==> src/rtl/axi_rd_router_pkg.sv <==
// Shared types for the AXI read router: routing targets, the default-slave
// error response and the default-slave FSM states.
package axi_rd_router_pkg;

    // Routing target: one of up to eight real slaves, or the internal default slave.
    typedef enum logic [3:0] {
        SLV0 = 4'd0,
        SLV1 = 4'd1,
        SLV2 = 4'd2,
        SLV3 = 4'd3,
        SLV4 = 4'd4,
        SLV5 = 4'd5,
        SLV6 = 4'd6,
        SLV7 = 4'd7,
        DEF  = 4'd8
    } target_e;

    localparam int TGT_W = 4;

    // Response returned for reads that decode to no real slave.
    localparam logic [1:0] DEF_RESP = 2'b11;

    typedef enum logic {
        DS_IDLE = 1'b0,
        DS_RESP = 1'b1
    } ds_state_e;

endpackage

==> src/rtl/axi_rd_router_defslv.sv <==
// Default read slave: accepts one burst at a time and answers every beat
// with DECERR, zero data and the requesting ID.
module axi_default_rd_slave
    import axi_rd_router_pkg::*;
#(
    parameter int ID_BITS   = 4,
    parameter int DATA_BITS = 32,
    parameter int LEN_BITS  = 4
) (
    input  logic                 ACLK,
    input  logic                 ARESET,
    input  logic                 i_arvalid,
    input  logic [ID_BITS-1:0]   i_arid,
    input  logic [LEN_BITS-1:0]  i_arlen,
    output logic                 o_arready,
    output logic                 o_rvalid,
    output logic [ID_BITS-1:0]   o_rid,
    output logic [DATA_BITS-1:0] o_rdata,
    output logic [1:0]           o_rresp,
    output logic                 o_rlast,
    input  logic                 i_rready
);

    ds_state_e           r_state;
    logic [LEN_BITS-1:0] r_beat;
    logic [ID_BITS-1:0]  r_id;
    logic                r_arready;
    logic                r_rvalid;
    logic                r_rlast;

    // Burst FSM; handshake-facing outputs are registered alongside the state.
    always_ff @(posedge ACLK or posedge ARESET) begin
        if (ARESET) begin
            r_state   <= DS_IDLE;
            r_beat    <= '0;
            r_id      <= '0;
            r_arready <= 1'b1;
            r_rvalid  <= 1'b0;
            r_rlast   <= 1'b0;
        end else begin
            case (r_state)
                DS_IDLE: begin
                    if (i_arvalid) begin
                        r_id      <= i_arid;
                        r_beat    <= i_arlen;
                        r_rlast   <= (i_arlen == '0);
                        r_arready <= 1'b0;
                        r_rvalid  <= 1'b1;
                        r_state   <= DS_RESP;
                    end
                end
                DS_RESP: begin
                    if (i_rready) begin
                        if (r_beat == '0) begin
                            r_arready <= 1'b1;
                            r_rvalid  <= 1'b0;
                            r_rlast   <= 1'b0;
                            r_state   <= DS_IDLE;
                        end else begin
                            r_beat  <= r_beat - 1'b1;
                            r_rlast <= (r_beat == LEN_BITS'(1));
                        end
                    end
                end
                default: r_state <= DS_IDLE;
            endcase
        end
    end

    assign o_arready = r_arready;
    assign o_rvalid  = r_rvalid;
    assign o_rid     = r_id;
    assign o_rdata   = '0;
    assign o_rresp   = DEF_RESP;
    assign o_rlast   = r_rlast;

endmodule

==> src/rtl/axi_rd_router.sv <==
// AXI read router: one master to NUM_SLAVES read slaves plus an internal
// DECERR slave. Only one target may have bursts outstanding at a time, so
// R beats return in AR order with no reorder buffering.
module axi_rd_router
    import axi_rd_router_pkg::*;
#(
    parameter int NUM_SLAVES = 2,
    parameter int MAX_OUT    = 4,
    parameter int ID_BITS    = 4,
    parameter int ADDR_BITS  = 32,
    parameter int DATA_BITS  = 32,
    parameter int LEN_BITS   = 4
) (
    input  logic                                  ACLK,
    input  logic                                  ARESET,
    // master AR
    input  logic [ID_BITS-1:0]                    ARID_M,
    input  logic [ADDR_BITS-1:0]                  ARADDR_M,
    input  logic [LEN_BITS-1:0]                   ARLEN_M,
    input  logic                                  ARVALID_M,
    output logic                                  ARREADY_M,
    // slave AR (shared payload)
    output logic [ID_BITS-1:0]                    ARID_S,
    output logic [ADDR_BITS-1:0]                  ARADDR_S,
    output logic [LEN_BITS-1:0]                   ARLEN_S,
    output logic [NUM_SLAVES-1:0]                 ARVALID_S,
    input  logic [NUM_SLAVES-1:0]                 ARREADY_S,
    // slave R
    input  logic [NUM_SLAVES-1:0][ID_BITS-1:0]    RID_S,
    input  logic [NUM_SLAVES-1:0][DATA_BITS-1:0]  RDATA_S,
    input  logic [NUM_SLAVES-1:0][1:0]            RRESP_S,
    input  logic [NUM_SLAVES-1:0]                 RLAST_S,
    input  logic [NUM_SLAVES-1:0]                 RVALID_S,
    output logic [NUM_SLAVES-1:0]                 RREADY_S,
    // master R
    output logic [ID_BITS-1:0]                    RID_M,
    output logic [DATA_BITS-1:0]                  RDATA_M,
    output logic [1:0]                            RRESP_M,
    output logic                                  RLAST_M,
    output logic                                  RVALID_M,
    input  logic                                  RREADY_M
);

    localparam int IDX_W = ADDR_BITS - 16;
    localparam int CNT_W = $clog2(MAX_OUT) + 1;

    logic [IDX_W-1:0]     w_idx;
    target_e              w_tgt;
    logic                 w_adm;
    logic                 w_sel_arready;
    logic                 w_ar_hs;
    logic                 w_rlast_hs;
    logic                 w_busy;

    logic [CNT_W-1:0]     r_cnt;
    target_e              r_cur_tgt;

    logic                 w_def_arvalid;
    logic                 w_def_arready;
    logic                 w_def_rvalid;
    logic [ID_BITS-1:0]   w_def_rid;
    logic [DATA_BITS-1:0] w_def_rdata;
    logic [1:0]           w_def_rresp;
    logic                 w_def_rlast;
    logic                 w_def_rready;

    assign w_idx  = ARADDR_M[ADDR_BITS-1:16];
    assign w_tgt  = (w_idx < IDX_W'(NUM_SLAVES)) ? target_e'(w_idx[TGT_W-1:0]) : DEF;
    assign w_busy = (r_cnt != '0);

    // A new AR may only join bursts already in flight to the same real slave;
    // switching targets waits for the pipe to drain so R order stays AR order.
    assign w_adm = !w_busy ||
                   ((r_cnt < CNT_W'(MAX_OUT)) && (w_tgt == r_cur_tgt) && (r_cur_tgt != DEF));

    assign ARID_S   = ARID_M;
    assign ARADDR_S = ARADDR_M;
    assign ARLEN_S  = ARLEN_M;

    // AR steering: pick the decoded slave's ready and raise only its valid.
    always_comb begin
        w_sel_arready = 1'b0;
        ARVALID_S     = '0;
        for (int i = 0; i < NUM_SLAVES; i++) begin
            if (w_tgt == target_e'(i)) begin
                w_sel_arready = ARREADY_S[i];
                ARVALID_S[i]  = !ARESET && ARVALID_M && w_adm;
            end
        end
        if (w_tgt == DEF)
            w_sel_arready = w_def_arready;
    end

    assign ARREADY_M     = !ARESET && w_adm && w_sel_arready;
    assign w_def_arvalid = !ARESET && ARVALID_M && w_adm && (w_tgt == DEF);
    assign w_ar_hs       = ARVALID_M && ARREADY_M;

    // R steering from the current target; nothing is routed while idle so stray
    // slave RVALIDs cannot reach the master.
    always_comb begin
        RVALID_M     = 1'b0;
        RID_M        = '0;
        RDATA_M      = '0;
        RRESP_M      = '0;
        RLAST_M      = 1'b0;
        RREADY_S     = '0;
        w_def_rready = 1'b0;
        if (!ARESET && w_busy) begin
            if (r_cur_tgt == DEF) begin
                RVALID_M     = w_def_rvalid;
                RID_M        = w_def_rid;
                RDATA_M      = w_def_rdata;
                RRESP_M      = w_def_rresp;
                RLAST_M      = w_def_rlast;
                w_def_rready = RREADY_M;
            end else begin
                for (int i = 0; i < NUM_SLAVES; i++) begin
                    if (r_cur_tgt == target_e'(i)) begin
                        RVALID_M    = RVALID_S[i];
                        RID_M       = RID_S[i];
                        RDATA_M     = RDATA_S[i];
                        RRESP_M     = RRESP_S[i];
                        RLAST_M     = RLAST_S[i];
                        RREADY_S[i] = RREADY_M;
                    end
                end
            end
        end
    end

    assign w_rlast_hs = RVALID_M && RREADY_M && RLAST_M;

    // Outstanding-burst count and current target; a simultaneous accept and
    // completion cancel out.
    always_ff @(posedge ACLK or posedge ARESET) begin
        if (ARESET) begin
            r_cnt     <= '0;
            r_cur_tgt <= SLV0;
        end else begin
            if (w_ar_hs)
                r_cur_tgt <= w_tgt;
            if (w_ar_hs && !w_rlast_hs)
                r_cnt <= r_cnt + CNT_W'(1);
            else if (!w_ar_hs && w_rlast_hs)
                r_cnt <= r_cnt - CNT_W'(1);
        end
    end

    axi_default_rd_slave #(
        .ID_BITS   (ID_BITS),
        .DATA_BITS (DATA_BITS),
        .LEN_BITS  (LEN_BITS)
    ) u_def (
        .ACLK      (ACLK),
        .ARESET    (ARESET),
        .i_arvalid (w_def_arvalid),
        .i_arid    (ARID_M),
        .i_arlen   (ARLEN_M),
        .o_arready (w_def_arready),
        .o_rvalid  (w_def_rvalid),
        .o_rid     (w_def_rid),
        .o_rdata   (w_def_rdata),
        .o_rresp   (w_def_rresp),
        .o_rlast   (w_def_rlast),
        .i_rready  (w_def_rready)
    );

endmodule
==> config.mk <==
export PLATFORM = ihp-sg13g2
export DESIGN_NAME = axi_rd_router
export DESIGN_NICKNAME = d
export VERILOG_FILES = /design/src/rtl/axi_rd_router_pkg.sv /design/src/rtl/axi_rd_router_defslv.sv /design/src/rtl/axi_rd_router.sv
export SDC_FILE = /design/constraint.sdc
export NUM_CORES = 1
export LEC_CHECK = 0
export ABC_AREA = 1
export ABC_CLOCK_PERIOD_IN_PS = 3200
export BUFFER_PORTS_ARGS = -buffer_cell sg13g2_buf_4
export CORE_MARGIN = 22
export CORE_UTILIZATION = 46
export CTS_BUF_LIST = sg13g2_buf_8
export DETAILED_ROUTE_END_ITERATION = 8
export PLACE_DENSITY = 0.9
export SLEW_MARGIN = 0
export SYNTH_ARGS = -nofsm -noshare
export SYNTH_HDL_FRONTEND = slang
export SYNTH_HIERARCHICAL = 1
export SYNTH_SLANG_ARGS = --single-unit
==> constraint.sdc <==
create_clock -name ACLK -period 3.2 [get_ports ACLK]
set_input_delay 0.64 -clock ACLK [delete_from_list [all_inputs] [get_ports ACLK]]
set_output_delay 0.64 -clock ACLK [all_outputs]
set_load 0.005 [all_outputs]
==> ihp-sg13g2_excerpts/config.mk <==
# From ihp-sg13g2/config.mk (excerpt)
# The design's config.mk overrides what is set with ?=.
export DONT_USE_CELLS += \
sg13g2_lgcp_1 \
sg13g2_sighold \
sg13g2_slgcp_1 \
sg13g2_dfrbp_2
export CORE_MARGIN ?= 17.5
export PLACE_DENSITY ?= 0.65
export MIN_ROUTING_LAYER    ?= Metal2
export MAX_ROUTING_LAYER    ?= Metal5
==> ihp-sg13g2_excerpts/tech.lef <==
# From ihp-sg13g2/lef/sg13g2_tech.lef (excerpt)
LAYER Metal2
  TYPE ROUTING ;
  DIRECTION VERTICAL ;
  PITCH 0.48 ;
  WIDTH 0.20 ;
END Metal2
LAYER Metal3
  TYPE ROUTING ;
  DIRECTION HORIZONTAL ;
  PITCH 0.42 ;
  WIDTH 0.20 ;
END Metal3
LAYER Metal4
  TYPE ROUTING ;
  DIRECTION VERTICAL ;
  PITCH 0.48 ;
  WIDTH 0.20 ;
END Metal4
LAYER Metal5
  TYPE ROUTING ;
  DIRECTION HORIZONTAL ;
  PITCH 0.42 ;
  WIDTH 0.20 ;
END Metal5
# From ihp-sg13g2/lef/sg13g2_stdcell.lef (excerpt)
SITE CoreSite
  CLASS CORE ;
  SIZE 0.48 BY 3.78 ;
END CoreSite
==> ihp-sg13g2_excerpts/setRC.tcl <==
# From ihp-sg13g2/setRC.tcl (excerpt)
# kohm/um and pF/um, for estimates until the routed wires are extracted.
set_layer_rc -layer Metal2 -resistance 2.53519E-03 -capacitance 1.69121E-04
set_layer_rc -layer Metal3 -resistance 1.54329E-03 -capacitance 1.82832E-04
set_layer_rc -layer Metal4 -resistance 6.31424E-04 -capacitance 1.66454E-04
set_layer_rc -layer Metal5 -resistance 6.84051E-04 -capacitance 8.57431E-05
set_wire_rc -signal -resistance 2.07259E-03 -capacitance 1.73072E-04
set_wire_rc -clock -resistance 2.48603E-03 -capacitance 1.44812E-04
==> ihp-sg13g2_excerpts/cells.lib <==
/* Excerpt of the cell library that the flow read, with its values unchanged. Cells: for some kinds
   of gate, the type with the most total area after synthesis of run 1. Some cells of the worst
   setup path after synthesis of run 1 are included. Some of that path's arcs have their delay
   table, in full. The other tables are samples, cut to their first index points. Everything else is
   left out. */
/* ihp-sg13g2/lib/sg13g2_stdcell_typ_1p20V_25C.lib */
library (sg13g2_stdcell_typ_1p20V_25C) {
  delay_model : table_lookup;
  capacitive_load_unit (1,pf);
  leakage_power_unit : "1pW";
  time_unit : "1ns";
  voltage_unit : "1V";
  nom_temperature : 25;
  nom_voltage : 1.2;
  operating_conditions (sg13g2_stdcell_typ_1p20V_25C) {
    process : 1;
    temperature : 25;
    voltage : 1.2;
  }
  lu_table_template (TIMING_DELAY_7x7ds1) {
    variable_1 : input_net_transition;
    variable_2 : total_output_net_capacitance;
  }
  power_lut_template (passive_POWER_7x1ds1) {
    variable_1 : input_transition_time;
  }
  cell (sg13g2_a221oi_1) {
    area : 14.5152;
    cell_leakage_power : 157.856;
    pin (Y) {
      direction : "output";
      function : "!((A1*A2)+(B1*B2)+C1)";
    }
    pin (A1) {
      direction : "input";
      capacitance : 0.00296655;
    }
    pin (A2) {
      direction : "input";
      capacitance : 0.00300247;
    }
    pin (B1) {
      direction : "input";
      capacitance : 0.00292453;
    }
    pin (B2) {
      direction : "input";
      capacitance : 0.00302059;
    }
    pin (C1) {
      direction : "input";
      capacitance : 0.0028559;
    }
  }
  cell (sg13g2_buf_1) {
    area : 7.2576;
    cell_leakage_power : 110.317;
    pin (X) {
      direction : "output";
      function : "A";
    }
    pin (A) {
      direction : "input";
      capacitance : 0.00226339;
    }
  }
  cell (sg13g2_dfrbpq_1) {
    area : 48.9888;
    cell_leakage_power : 510.516;
    pin (Q) {
      direction : "output";
      function : "IQ";
    }
    pin (CLK) {
      direction : "input";
      capacitance : 0.00276968;
      internal_power () {
        rise_power (passive_POWER_7x1ds1) {
          index_1 ("0.0186, 0.0966, 0.174");
          values ( \
            "0.0110468, 0.0106605, 0.0106869" \
          );
        }
      }
    }
    pin (D) {
      direction : "input";
      capacitance : 0.00141962;
    }
    pin (RESET_B) {
      direction : "input";
      capacitance : 0.00508666;
    }
    ff (IQ,IQN) {
      clear : "RESET_B'";
      clocked_on : "CLK";
      next_state : "D";
    }
  }
  cell (sg13g2_nand2_1) {
    area : 7.2576;
    cell_leakage_power : 81.2456;
    pin (Y) {
      direction : "output";
      function : "!(A*B)";
    }
    pin (A) {
      direction : "input";
      capacitance : 0.00288593;
    }
    pin (B) {
      direction : "input";
      capacitance : 0.00297812;
    }
  }
  cell (sg13g2_nand2_2) {
    area : 10.8864;
    pin (Y) {
      direction : "output";
      function : "!(A*B)";
      timing () {
        related_pin : "A";
        timing_sense : negative_unate;
        timing_type : combinational;
        cell_fall (TIMING_DELAY_7x7ds1) {
          index_1 ("0.0186, 0.0966, 0.174, 0.3294, 0.6408, 1.263, 2.5074");
          index_2 ("0.001, 0.0468, 0.078, 0.1296, 0.216, 0.36, 0.6");
          values ( \
            "0.027759, 0.128487, 0.194985, 0.3049, 0.488909, 0.795165, 1.30555", \
            "0.0486642, 0.169885, 0.237191, 0.347275, 0.531201, 0.837848, 1.34838", \
            "0.0604594, 0.205843, 0.277278, 0.388975, 0.572965, 0.879277, 1.39052", \
            "0.0763355, 0.262417, 0.345925, 0.467489, 0.655471, 0.962134, 1.4726", \
            "0.099341, 0.346731, 0.452737, 0.598365, 0.809961, 1.12933, 1.64114", \
            "0.131764, 0.467953, 0.607116, 0.796369, 1.05556, 1.42464, 1.97195", \
            "0.178595, 0.631576, 0.82412, 1.07624, 1.41814, 1.88283, 2.53313" \
          );
        }
      }
    }
    pin (A) {
      direction : "input";
      capacitance : 0.00559162;
    }
    pin (B) {
      direction : "input";
      capacitance : 0.00571313;
    }
  }
  cell (sg13g2_nor2_1) {
    area : 7.2576;
    cell_leakage_power : 82.9235;
    pin (Y) {
      direction : "output";
      function : "!(A+B)";
    }
    pin (A) {
      direction : "input";
      capacitance : 0.00304068;
    }
    pin (B) {
      direction : "input";
      capacitance : 0.00291906;
    }
  }
  cell (sg13g2_nor2_2) {
    area : 10.8864;
    pin (Y) {
      direction : "output";
      function : "!(A+B)";
      timing () {
        related_pin : "A";
        timing_sense : negative_unate;
        timing_type : combinational;
        cell_rise (TIMING_DELAY_7x7ds1) {
          index_1 ("0.0186, 0.0966, 0.174, 0.3294, 0.6408, 1.263, 2.5074");
          index_2 ("0.001, 0.0234, 0.039, 0.0648, 0.108, 0.18, 0.3");
          values ( \
            "0.0393946, 0.106203, 0.15156, 0.226241, 0.351065, 0.55913, 0.905332", \
            "0.0627281, 0.136898, 0.183051, 0.258155, 0.383367, 0.591488, 0.938075", \
            "0.0745904, 0.16073, 0.209575, 0.286174, 0.411712, 0.620061, 0.966714", \
            "0.0886413, 0.198483, 0.254663, 0.338018, 0.468399, 0.678387, 1.02547", \
            "0.103554, 0.253653, 0.325128, 0.424193, 0.570256, 0.792368, 1.14477", \
            "0.12346, 0.326083, 0.422011, 0.551189, 0.728166, 0.984079, 1.36435", \
            "0.151259, 0.4223, 0.551574, 0.725507, 0.961217, 1.27751, 1.72753" \
          );
        }
      }
      timing () {
        related_pin : "B";
        timing_sense : negative_unate;
        timing_type : combinational;
        cell_rise (TIMING_DELAY_7x7ds1) {
          index_1 ("0.0186, 0.0966, 0.174, 0.3294, 0.6408, 1.263, 2.5074");
          index_2 ("0.001, 0.0234, 0.039, 0.0648, 0.108, 0.18, 0.3");
          values ( \
            "0.0310609, 0.0993172, 0.144975, 0.219761, 0.344584, 0.552478, 0.899323", \
            "0.0515849, 0.133242, 0.179925, 0.255235, 0.380412, 0.588677, 0.935714", \
            "0.062146, 0.161613, 0.212425, 0.289809, 0.415365, 0.623506, 0.970105", \
            "0.0767924, 0.204997, 0.266687, 0.354271, 0.486423, 0.696637, 1.04305", \
            "0.0960221, 0.26652, 0.346924, 0.456857, 0.612191, 0.839146, 1.19266", \
            "0.121341, 0.34647, 0.454533, 0.599503, 0.797765, 1.07213, 1.46405", \
            "0.153764, 0.45101, 0.594452, 0.790402, 1.05603, 1.41106, 1.90204" \
          );
        }
      }
    }
    pin (A) {
      direction : "input";
      capacitance : 0.00580332;
    }
    pin (B) {
      direction : "input";
      capacitance : 0.00560432;
    }
  }
}
# Cells and area after synthesis of run 1, for the excerpt's cell types
[synth_cell_usage]
columns = ["cell_type", "count", "area_um2"]
rows = [
  ["dfrbpq_1", 17, 832.8],
  ["buf_1", 89, 645.9],
  ["nand2_1", 51, 370.1],
  ["a221oi_1", 19, 275.8],
  ["nor2_1", 31, 225.0],
  ["nand2_2", 17, 185.1],
  ["nor2_2", 14, 152.4],
  ["other types (21)", 128, 1198.5],
  ["total", 366, 3885.6],
]

# Cell delays on the worst setup path before layout of run 1
# Ideal clock, no wire load.
[synth_launch]
kind = "in2out"
port_arrival_ns = 0.6400
[synth_arcs]
columns = ["cell_type", "pins", "edges", "input_slew_ns", "load_cap_pF", "cell_delay_ns"]
rows = [
  ["nor2_2", "A -> Y", "fall -> rise", 0.0000, 0.0057, 0.0474],
  ["nand2_2", "A -> Y", "rise -> fall", 0.0392, 0.0058, 0.0445],
  ["nor2_2", "A -> Y", "fall -> rise", 0.0338, 0.0122, 0.0780],
  ["nand2_2", "B -> Y", "rise -> fall", 0.0696, 0.0191, 0.0920],
  ["nand2_2", "A -> Y", "fall -> rise", 0.0746, 0.0057, 0.0423],
  ["nand2_2", "A -> Y", "rise -> fall", 0.0329, 0.0055, 0.0418],
  ["nor2_2", "B -> Y", "fall -> rise", 0.0316, 0.0057, 0.0492],
  ["nand2_2", "A -> Y", "rise -> fall", 0.0437, 0.0055, 0.0450],
  ["nand2_2", "A -> Y", "fall -> rise", 0.0336, 0.0054, 0.0309],
  ["nand3_1", "A -> Y", "rise -> fall", 0.0287, 0.0141, 0.1276],
  ["nor2b_1", "A -> Y", "fall -> rise", 0.1459, 0.0050, 0.0944],
]
[synth_path_end]
arrival_time_ns = 1.3331
required_time_ns = 2.5600
path_slack_ns = 1.2269

==> results of run 1 <==
-- power by group through the flow --
stage,clock network (mW),logic [mW],registers [mW]
2_1_floorplan,0,0.0360,0.275
3_3_place_gp,0,0.113,0.275
3_5_place_dp,0,0.116,0.275
4_1_cts,0.180,0.116,0.273
5_1_grt,0.186,0.123,0.273
6_report,0.177,0.116,0.273
-- cell usage after synthesis (all sizes together) --
cell     n
tiehi    1
and2     2
nand3   10
nor2b   22
nor3     1
mux2     4
xnor2    1
inv     22
nand4    1
o21ai   10
and3     1
nand2   68
nor2    45
a221oi  19
or2      1
a22oi   22
buf     89
a21oi   24
tielo    1
nand2b   4
nand3b   1
dfrbpq  17
-- cells by family (layout without fill, tap and decap cells) --
family / count (synthesis) / in the layout
AOI/OAI and AO/OA: 75 / 75
xor gates and xnor gates: 1 / 1
buffers and inverters: 111 / 231
DFF: 17 / 17
muxes: 4 / 4
other: 2 / 34
and+or+nand+nor: 156 / 156
-- registers in the layout (all words and copies together), names as in the netlist --
signal	flops
u_def/o_rid	4
u_def/r_beat	4
u_def/o_rvalid	1
u_def/o_rlast	1
u_def/o_arready	1
r_cur_tgt	2
r_cnt	3
u_def/r_state	1
-- stage by stage --
step / instances / setup WS [ns] / cell area (um2) / hold WS (ns) / util, %
2_1_floorplan: 398 / 1.23 / 4120 / 0.271 / -
3_3_place_gp: 510 / 0.988 / 6220 / 0.293 / 74.8
3_5_place_dp: 510 / 0.938 / 6220 / 0.301 / 74.8
4_1_cts: 518 / 0.932 / 6360 / 0.314 / 76.4
5_1_grt: 518 / 0.817 / 6360 / 0.323 / 76.4
6_report: 518 / 0.922 / 6360 / 0.314 / 76.4
-- layout make-up --
class                      count  share of cell area [%]
timing repair buffer         201                    43.3
multi-input combinational    236                    35.4
tie                           34                    3.88
inverter                      22                    2.20
clock buffer                   5                    1.86
clock inverter                 3                   0.257
sequential                    17                    13.1
-- worst max-delay path, delay by kind of cell --
kind / cells / cell delay (ns)
buffers and inverters: 6 / 0.74
AOI/OAI and AO/OA: 1 / 0.11
and+or+nand+nor: 1 / 0.13
-- layer usage --
metal   global-route usage, %  up-vias  share of wire (%)  wire [um]
Metal1                      -     1435                  -          -
Metal2                   25.7     1151                 56       7480
Metal3                   14.6       57                 43       5730
Metal4                  0.158        0                1.8        238
Metal5                      0        -                  0          0
-- worst max path at each step --
stage                            start  slack (ns)           end
after floorplan           ARADDR_M[22]        1.23  ARVALID_S[0]
after CTS                       ARESET        0.93    RDATA_M[4]
after global routing      ARADDR_M[25]        0.82  ARVALID_S[0]
after global placement    ARADDR_M[20]        0.99  ARVALID_S[1]
final                           ARESET        0.92    RDATA_M[4]
after detailed placement  ARADDR_M[23]        0.94  ARVALID_S[0]
==> reports/qor.yml, run 1 <==
synth:
  synth-compound-area-share_pct: 21.2
  yosysWarnings: 4
  synth_cells: 366
  synthesis.area_um2: 3890
  synth_top_area_share_pct: 21.4
  ys_seq_area_share_pct: 21.4
  synth_area_leader_cell: "dfrbpq_1"
  synth_seq_cells: 17
  yosys-top-cells-area: "dfrbpq_1 21%, buf_1 17%, nand2_1 9.5%"
  syn_area_per_cell_um2: 10.6
  synth_comb_area_leader: "simple AND/OR/NAND/NOR gates"
  synth.distinct_cells: 28
  post_synth_mux_area_share_pct: 2.05
  synthSimpleGateAreaFrac_pct: 34.4
  synth-xor-area-share_pct: 0.374
final_layout:
  final.fill_count: 419
  syn2layout_area_growth_pct: 63.6
  fin_nets: 643
  multiInputGateArea_um2: 2250
  final_cell_mix: "178 x buf_4, 51 x nand2_1, 32 x tielo, 31 x nor2_1, 24 x a21oi_1"
  drive_above_1_share_pct: 42.9
  layout_commonest_cell: "buf_4"
  regArea_um2: 833
  antenna_cells: 0
timing:
  hold_violations: 0
  setup_viol: 0
  fmax_mhz: 439
  worstMarginPinSlew_ns: 0.309
  drv_slew: 0
  slew_headroom_pct: 87.7
  rsz0062_at_grt: "false"
  min_period_over_period_pct: 71.2
  fin_crit_ns: 2.28
  drv_fanout: 0
  setup_tns_ns: 0
  skew_ns: 0.00220
detailed_routing:
  drc: 0
  viasPerCell: 5.10
  wire_per_inst_um: 26.0
  ant_nets: 0
  dr_total_vias: 2643
  drt_wl_total_mm: 13.4
  drt-pass1-iter-count: 4
  drt_iter0_markers: 140
outcome:
  status: "finished, final reports clean"
placed_design:
  dp_hpwl_mm: 12.2
  gp_congestion: 0.576
  io_buffers: 178
clocking:
  cts_made_buffers: 5
  path_clk_slew_ns: 0.03
  ctsHoldBuffers: 0
  cts_tree: "done"
  cts_resized: 0
  htreeDepth: 2
  cts_sinks: 17
  cts_buffer_depth: 2
  insertion_delay_ns: 0.14
  clockRootBuffer: "buf_8"
  post-cts-setup-buffers: 0
hold_path:
  min_path_cells: 2
  hp-start: "u_def/o_arready$_DFFE_PP1P_"
  worstHoldPathType: "reg -> reg"
  hold_end: "u_def/o_arready$_DFFE_PP1P_"
power:
  power_mw: 0.566
  peakVddDrop_mv: 1.57
  p_seq_share_pct: 48.3
  power_density_nw_per_um2: 89.0
  p_sw_mw: 0.0921
  p_clk_share_pct: 31.3
  p_int_mw: 0.473
  p_sw_share_pct: 16.3
  power.leakage_nw: 177
  p_comb_share_pct: 20.5
worst_setup_path:
  cp_cell_sequence: "buf_4 > nor2_1 > inv_1 > buf_1 > buf_1 > buf_1 > a21oi_1 > buf_4"
  timing.reg2reg.worst_path_depth: 12
  crit_top_cell: "buf_1"
  startpoint_type: "input port"
  crit_path_max_fanout: 7
  worstPathRequired_ns: 2.56
  r2r_slack_ns: 1.51
  cp-end-kind: "output port"
  r2r_start: "r_cur_tgt[0]$_DFFE_PP0P_"
  arrival_ns: 1.64
  cp_slowest_stage_delay_ns: 0.16
  path_class: "in -> out"
  worstReg2RegEnd: "r_cnt[1]$_DFFE_PP0P_"
  cp_slowest_cell: "buf_1"
floorplanning:
  row_count: 24
  ios: 211
  die_h_um: 136
  fp.dieArea_um2: 18500
  tap_cells: 0
  die_w_um: 136
  core_area_um2: 8320
  start_util_pct: 46.7
flow_run:
  max_cap_violations: 0
global_route:
  grt_pass1_vias: 2699
  grt-ovfl-total: 0
  grt_usage_pct: 9.73
  grt_max_degree: 9
  antenna_found_initial: 0
  grt_pass1_wl_mm: 19.5
No activity file was read; power rests on OpenSTA's default activity.
==> inputs of run 2 (changes only) <==
--- a/config.mk
+++ b/config.mk
@@ -6,13 +6,13 @@
 export NUM_CORES = 1
 export LEC_CHECK = 0
 export ABC_AREA = 1
-export ABC_CLOCK_PERIOD_IN_PS = 3200
+export ABC_CLOCK_PERIOD_IN_PS = 1900
 export BUFFER_PORTS_ARGS = -buffer_cell sg13g2_buf_4
 export CORE_MARGIN = 22
-export CORE_UTILIZATION = 46
+export CORE_UTILIZATION = 38
 export CTS_BUF_LIST = sg13g2_buf_8
 export DETAILED_ROUTE_END_ITERATION = 8
-export PLACE_DENSITY = 0.9
+export PLACE_DENSITY = 0.8
 export SLEW_MARGIN = 0
 export SYNTH_ARGS = -nofsm -noshare
 export SYNTH_HDL_FRONTEND = slang
==> constraint.sdc (replaced) <==
create_clock -name ACLK -period 1.9 [get_ports ACLK]
set_input_delay 0.38 -clock ACLK [delete_from_list [all_inputs] [get_ports ACLK]]
set_output_delay 0.38 -clock ACLK [all_outputs]
set_load 0.005 [all_outputs]
==> reports/qor.yml, run 2 (synthesis gave the netlist of run 1 again) <==
outcome:
  status: "finished, final reports clean"
floorplanning:
  start_util_pct: 39.2
  ios: 211
  fp.dieArea_um2: 21100
  die_h_um: 145
  tap_cells: 0
  die_w_um: 145
  row_count: 26
  core_area_um2: 9910
detailed_routing:
  drt-pass1-iter-count: 4
  viasPerCell: 5.08
  drc: 0
  dr_total_vias: 2643
  wl_metal2_mm: 7.52
  wl_metal3_mm: 5.75
  wire_per_inst_um: 26.1
  ant_nets: 0
  wl_metal4_um: 304
  drt_iter0_markers: 114
  drt_wl_total_mm: 13.6
final_layout:
  final_cell_mix: "178 x buf_4, 51 x nand2_1, 32 x tielo, 31 x nor2_1, 24 x a21oi_1"
  fin_nets: 645
  drive_above_1_share_pct: 43.1
  antenna_cells: 0
  syn2layout_area_growth_pct: 64.1
  design_area_um2: 6380
  final.fill_count: 566
  layout_commonest_cell: "buf_4"
timing:
  fmax_mhz: 573
  drv_fanout: 0
  setup_tns_ns: 0
  rsz0062_at_grt: "false"
  worstMarginPinSlew_ns: 0.311
  fin_crit_ns: 1.74
  hold_violations: 0
  slew_headroom_pct: 87.6
  min_period_over_period_pct: 91.8
  drv_slew: 0
  timing.hold.ws_ns: 0.294
  skew_ns: 0.00245
  setup_viol: 0
hold_path:
  worstHoldPathType: "reg -> reg"
clocking:
  post-cts-setup-buffers: 0
  cts_tree: "done"
  htreeDepth: 2
  path_clk_slew_ns: 0.02
  cts_made_buffers: 5
  cts_buffer_depth: 2
  cts_sinks: 17
  clockRootBuffer: "buf_8"
  insertion_delay_ns: 0.14
  cts_resized: 0
  ctsHoldBuffers: 0
global_route:
  grt_pass1_wl_mm: 20.4
  antenna_found_initial: 0
  grt_usage_pct: 8.75
  grt-ovfl-total: 0
  grt_max_degree: 9
  grt_pass1_vias: 2759
worst_setup_path:
  crit_path_max_fanout: 6
  worstPathRequired_ns: 1.52
  path_class: "in -> out"
  cp-end-kind: "output port"
  arrival_ns: 1.36
  startpoint_type: "input port"
placed_design:
  placed_cell_area_um2: 6240
  gp_congestion: 0.632
  dp_hpwl_mm: 12.4
  io_buffers: 178
power:
  power_mw: 0.955
  power_density_nw_per_um2: 150
  peakVddDrop_mv: 3.29
  power.leakage_nw: 272
flow_run:
  max_cap_violations: 0
[run 2: cell count changes in the layout (fill, tap and decap cells not counted), sizes merged]
cell / change
buf: +2
[run 2: cell type report]
type	instances	area, um2	area share [%]
Timing Repair Buffer	203	2770	43.4
Multi-Input combinational cell	236	2250	35.3
Tie cell	34	247	3.87
Inverter	22	140	2.19
Clock buffer	5	118	1.85
Clock inverter	3	16.3	0.256
Sequential cell	17	833	13.1
[run 2: power by group]
part / internal, mW / switching [mW] / total, mW
clock: 0.198 / 0.101 / 0.299
sequential: 0.460 / 0.00000461 / 0.460
combinational: 0.140 / 0.0556 / 0.195
[run 2: routing by layer]
| layer | up-vias | share of wire, % | track usage, % |
|---|---|---|---|
| Metal4 | 0 | 2.2 | 0.131 |
| Metal3 | 58 | 42 | 13.2 |
| Metal2 | 1150 | 55 | 22.9 |
| Metal5 | - | 0 | 0 |
| Metal1 | 1435 | - | - |
[run 2: metrics by stage]
stage	util [%]	cells	setup slack (ns)
final	64.4	520	0.156
after global placement	63.0	512	0.169
after detailed placement	63.0	512	0.0900
after floorplan	-	398	0.305
after global routing	64.4	520	0.0523
after CTS	64.4	520	0.148
[run 2: final timing paths]
kind,start,to,slack (ns),cells after the start
max reg2reg,r_cur_tgt[3]$_DFFE_PP0P_,r_cnt[2]$_DFFE_PP0P_,0.38,10
min reg2reg,u_def/o_rlast$_DFFE_PP0P_,u_def/o_rlast$_DFFE_PP0P_,0.29,2
min in group asynchronous,ARESET,u_def/r_beat[0]$_DFFE_PP0P_,0.57,2
max,ARADDR_M[28],ARVALID_S[1],0.16,14
min,u_def/o_rlast$_DFFE_PP0P_,u_def/o_rlast$_DFFE_PP0P_,0.29,2
max in group asynchronous,ARESET,u_def/o_rvalid$_DFFE_PP0P_,1.08,3
[run 2: critical path: stages]
cell and delay (ns):
buf_4 0.06, nor2_2 0.07, nand2_2 0.05, nor2_2 0.09, nand2_2 0.10, nand2_2 0.05
nand2_2 0.04, nor2_2 0.05, nand2_2 0.05, nand2_2 0.03, nand3_1 0.08, buf_1 0.12
nor2_1 0.07, buf_4 0.11
==> inputs of run 3 (changes only) <==
--- a/config.mk
+++ b/config.mk
@@ -9,12 +9,12 @@
 export ABC_CLOCK_PERIOD_IN_PS = 1900
 export BUFFER_PORTS_ARGS = -buffer_cell sg13g2_buf_4
 export CORE_MARGIN = 22
-export CORE_UTILIZATION = 38
+export CORE_UTILIZATION = 35
 export CTS_BUF_LIST = sg13g2_buf_8
 export DETAILED_ROUTE_END_ITERATION = 8
 export PLACE_DENSITY = 0.8
+export SKIP_CTS_REPAIR_TIMING = 1
 export SLEW_MARGIN = 0
 export SYNTH_ARGS = -nofsm -noshare
 export SYNTH_HDL_FRONTEND = slang
-export SYNTH_HIERARCHICAL = 1
 export SYNTH_SLANG_ARGS = --single-unit
==> reports/qor.yml, run 3 <==
detailed_routing:
  drc: 0
  drt_iter0_markers: 84
  dr_total_vias: 2292
  viasPerCell: 5.23
  ant_nets: 0
  drt_wl_total_mm: 12.1
  drt-pass1-iter-count: 4
  wire_per_inst_um: 27.7
hold_path:
  hold_end: "u_def.o_rid[3]$_DFFE_PP0P_"
  worstHoldPathType: "reg -> reg"
  hp-start: "u_def.o_rid[3]$_DFFE_PP0P_"
  min_path_cells: 2
final_layout:
  antenna_cells: 0
  syn2layout_area_growth_pct: 79.6
  design_area_um2: 5660
  fin_nets: 563
  final_cell_mix: "179 x buf_4, 51 x nor2_1, 36 x a22oi_1, 26 x nand2_1, 21 x inv_1"
  layout_commonest_cell: "buf_4"
  drive_above_1_share_pct: 49.1
placed_design:
  dp_hpwl_mm: 11.1
  placed_cell_area_um2: 5530
  dp_slack_ns: 0.0742
  io_buffers: 178
  gp_congestion: 0.640
worst_setup_path:
  crit_top_cell: "nand2_2"
  crit_path_max_fanout: 6
  cp_cell_sequence: "buf_4 > nor2_2 > nand2_2 > nor2_2 > nand2_2 > nand2_1 > nand2_2 > nor2_2 > nand2_2 > nand2_2 > nand3_1 > nor2b_1 > buf_4"
  worstPathRequired_ns: 1.52
  r2r_start: "r_cur_tgt[0]$_DFFE_PP0P_"
  arrival_ns: 1.40
  worstReg2RegEnd: "r_cnt[2]$_DFFE_PP0P_"
  timing.reg2reg.worst_path_depth: 10
  path_buf_inv: 2
  r2r_slack_ns: 0.48
  cp-end-kind: "output port"
  crit_family: "simple AND/OR/NAND/NOR gates"
  cp_slowest_cell: "nand3_1"
  startpoint_type: "input port"
  path_class: "in -> out"
  cp_slowest_stage_delay_ns: 0.18
clocking:
  htreeDepth: 2
  cts_made_buffers: 5
  cts_buffer_depth: 2
  clockRootBuffer: "buf_8"
  path_clk_slew_ns: 0.02
  insertion_delay_ns: 0.14
  cts_sinks: 17
  cts_tree: "done"
synth:
  synth_top_area_share_pct: 26.4
  synth_flop_cell: "dfrbpq_1"
  synth_area_leader_cell: "dfrbpq_1"
  ys_seq_area_share_pct: 26.4
  syn-num-nets: 408
  synthesis.area_um2: 3150
  post_synth_mux_area_share_pct: 2.48
  synth-compound-area-share_pct: 21.0
  synth_cells: 282
  yosys-top-cells-area: "dfrbpq_1 26%, a22oi_1 12%, buf_1 12%"
  yosysMostFrequentCell: "buf_1"
  synth-xor-area-share_pct: 0.922
  synth_seq_cells: 17
  synth.distinct_cells: 27
  yosys-top-cells-count: "52 x buf_1, 51 x nor2_1, 36 x a22oi_1, 26 x nand2_1, 18 x inv_1"
  synth_comb_area_leader: "simple AND/OR/NAND/NOR gates"
  yosysWarnings: 1
  syn_area_per_cell_um2: 11.2
  synthSimpleGateAreaFrac_pct: 33.9
global_route:
  grt_pass1_wl_mm: 17.8
  antenna_found_initial: 0
  grt-ovfl-total: 0
  grt_pass1_vias: 2331
  grt_usage_pct: 8.54
  grt_max_degree: 9
timing:
  setup_viol: 0
  fin_ws_ns: 0.115
  rsz0062_at_grt: "false"
  drv_slew: 0
  min_period_over_period_pct: 93.9
  hold_violations: 0
  drv_fanout: 0
  fin_crit_ns: 1.78
  worstMarginPinSlew_ns: 0.278
  skew_ns: 0.00217
  fmax_mhz: 560
  slew_headroom_pct: 88.9
  setup_tns_ns: 0
floorplanning:
  die_h_um: 139
  die_w_um: 139
  fp.dieArea_um2: 19300
  core_area_um2: 8580
  row_count: 24
  tap_cells: 0
  ios: 211
  start_util_pct: 36.7
power:
  power.leakage_nw: 239
  power_density_nw_per_um2: 237
  peakVddDrop_mv: 2.67
outcome:
  status: "finished, final reports clean"
flow_run:
  max_cap_violations: 0
-- run 3: cell count changes after synthesis, sizes merged, moves of 3 or more --
cell and delta:
nand2 -28, inv -3, a21oi -14, buf -37, nor2 +16, nand2b -3, a221oi -14, nor2b -14
a22oi +14
-- run 3: worst max path at each step --
stage	end	slack (ns)	from	cells after the start
5_1_grt	RDATA_M[14]	0.0007	r_cur_tgt[0]$_DFFE_PP0P_	7
4_1_cts	ARVALID_S[0]	0.11	ARADDR_M[28]	13
3_5_place_dp	r_cnt[1]$_DFFE_PP0P_	0.07	ARADDR_M[28]	18
2_1_floorplan	u_def.o_arready$_DFFE_PP1P_	0.28	ARADDR_M[27]	15
3_3_place_gp	u_def.o_arready$_DFFE_PP1P_	0.14	ARADDR_M[21]	16
6_report	ARVALID_S[0]	0.12	ARADDR_M[28]	13
-- run 3: report_power, final --
group          switching [mW]  internal [mW]
Clock                   0.103          0.198
Combinational           0.183          0.255
Sequential             0.0432          0.562
-- run 3: final cells by class --
type	count	area [um2]
Timing Repair Buffer	200	2750
Fill cell	455	2920
Inverter	19	105
Clock inverter	3	16.3
Multi-Input combinational cell	194	1840
Sequential cell	17	833
Clock buffer	5	118
-- run 3: worst reg2reg max path: cells and delay by family (launching register included) --
family	cells	stage delay [ns]
buffers and inverters	2	0.15
and+or+nand+nor	7	0.81
DFF	1	0.22
AOI/OAI and AO/OA	1	0.13
-- run 3: through the flow --
step                util, %  power (mW)  hold WS, ns  cells
floorplan                 -       0.808        0.269    282
global placement       64.4        1.04        0.292    430
detailed placement     64.4        1.04        0.294    430
CTS                    66.0        1.35        0.301    438
global route           66.0        1.41        0.319    438
finish                 66.0        1.34        0.295    438
-- run 3: logic make-up after synthesis --
logic type      Yosys count
flops                    17
mux                       4
simple gates            126
xor+xnor                  2
buf+inv                  71
compound gates           62
-- run 3: per-layer routing --
layer	share of wire, %	vias to the layer above	routed length [um]	GRT usage, %
Metal5	0	-	0	0
Metal4	0.69	0	84	0.193
Metal3	47	18	5630	14.0
Metal2	53	1034	6400	20.7
Metal1	-	1240	-	-
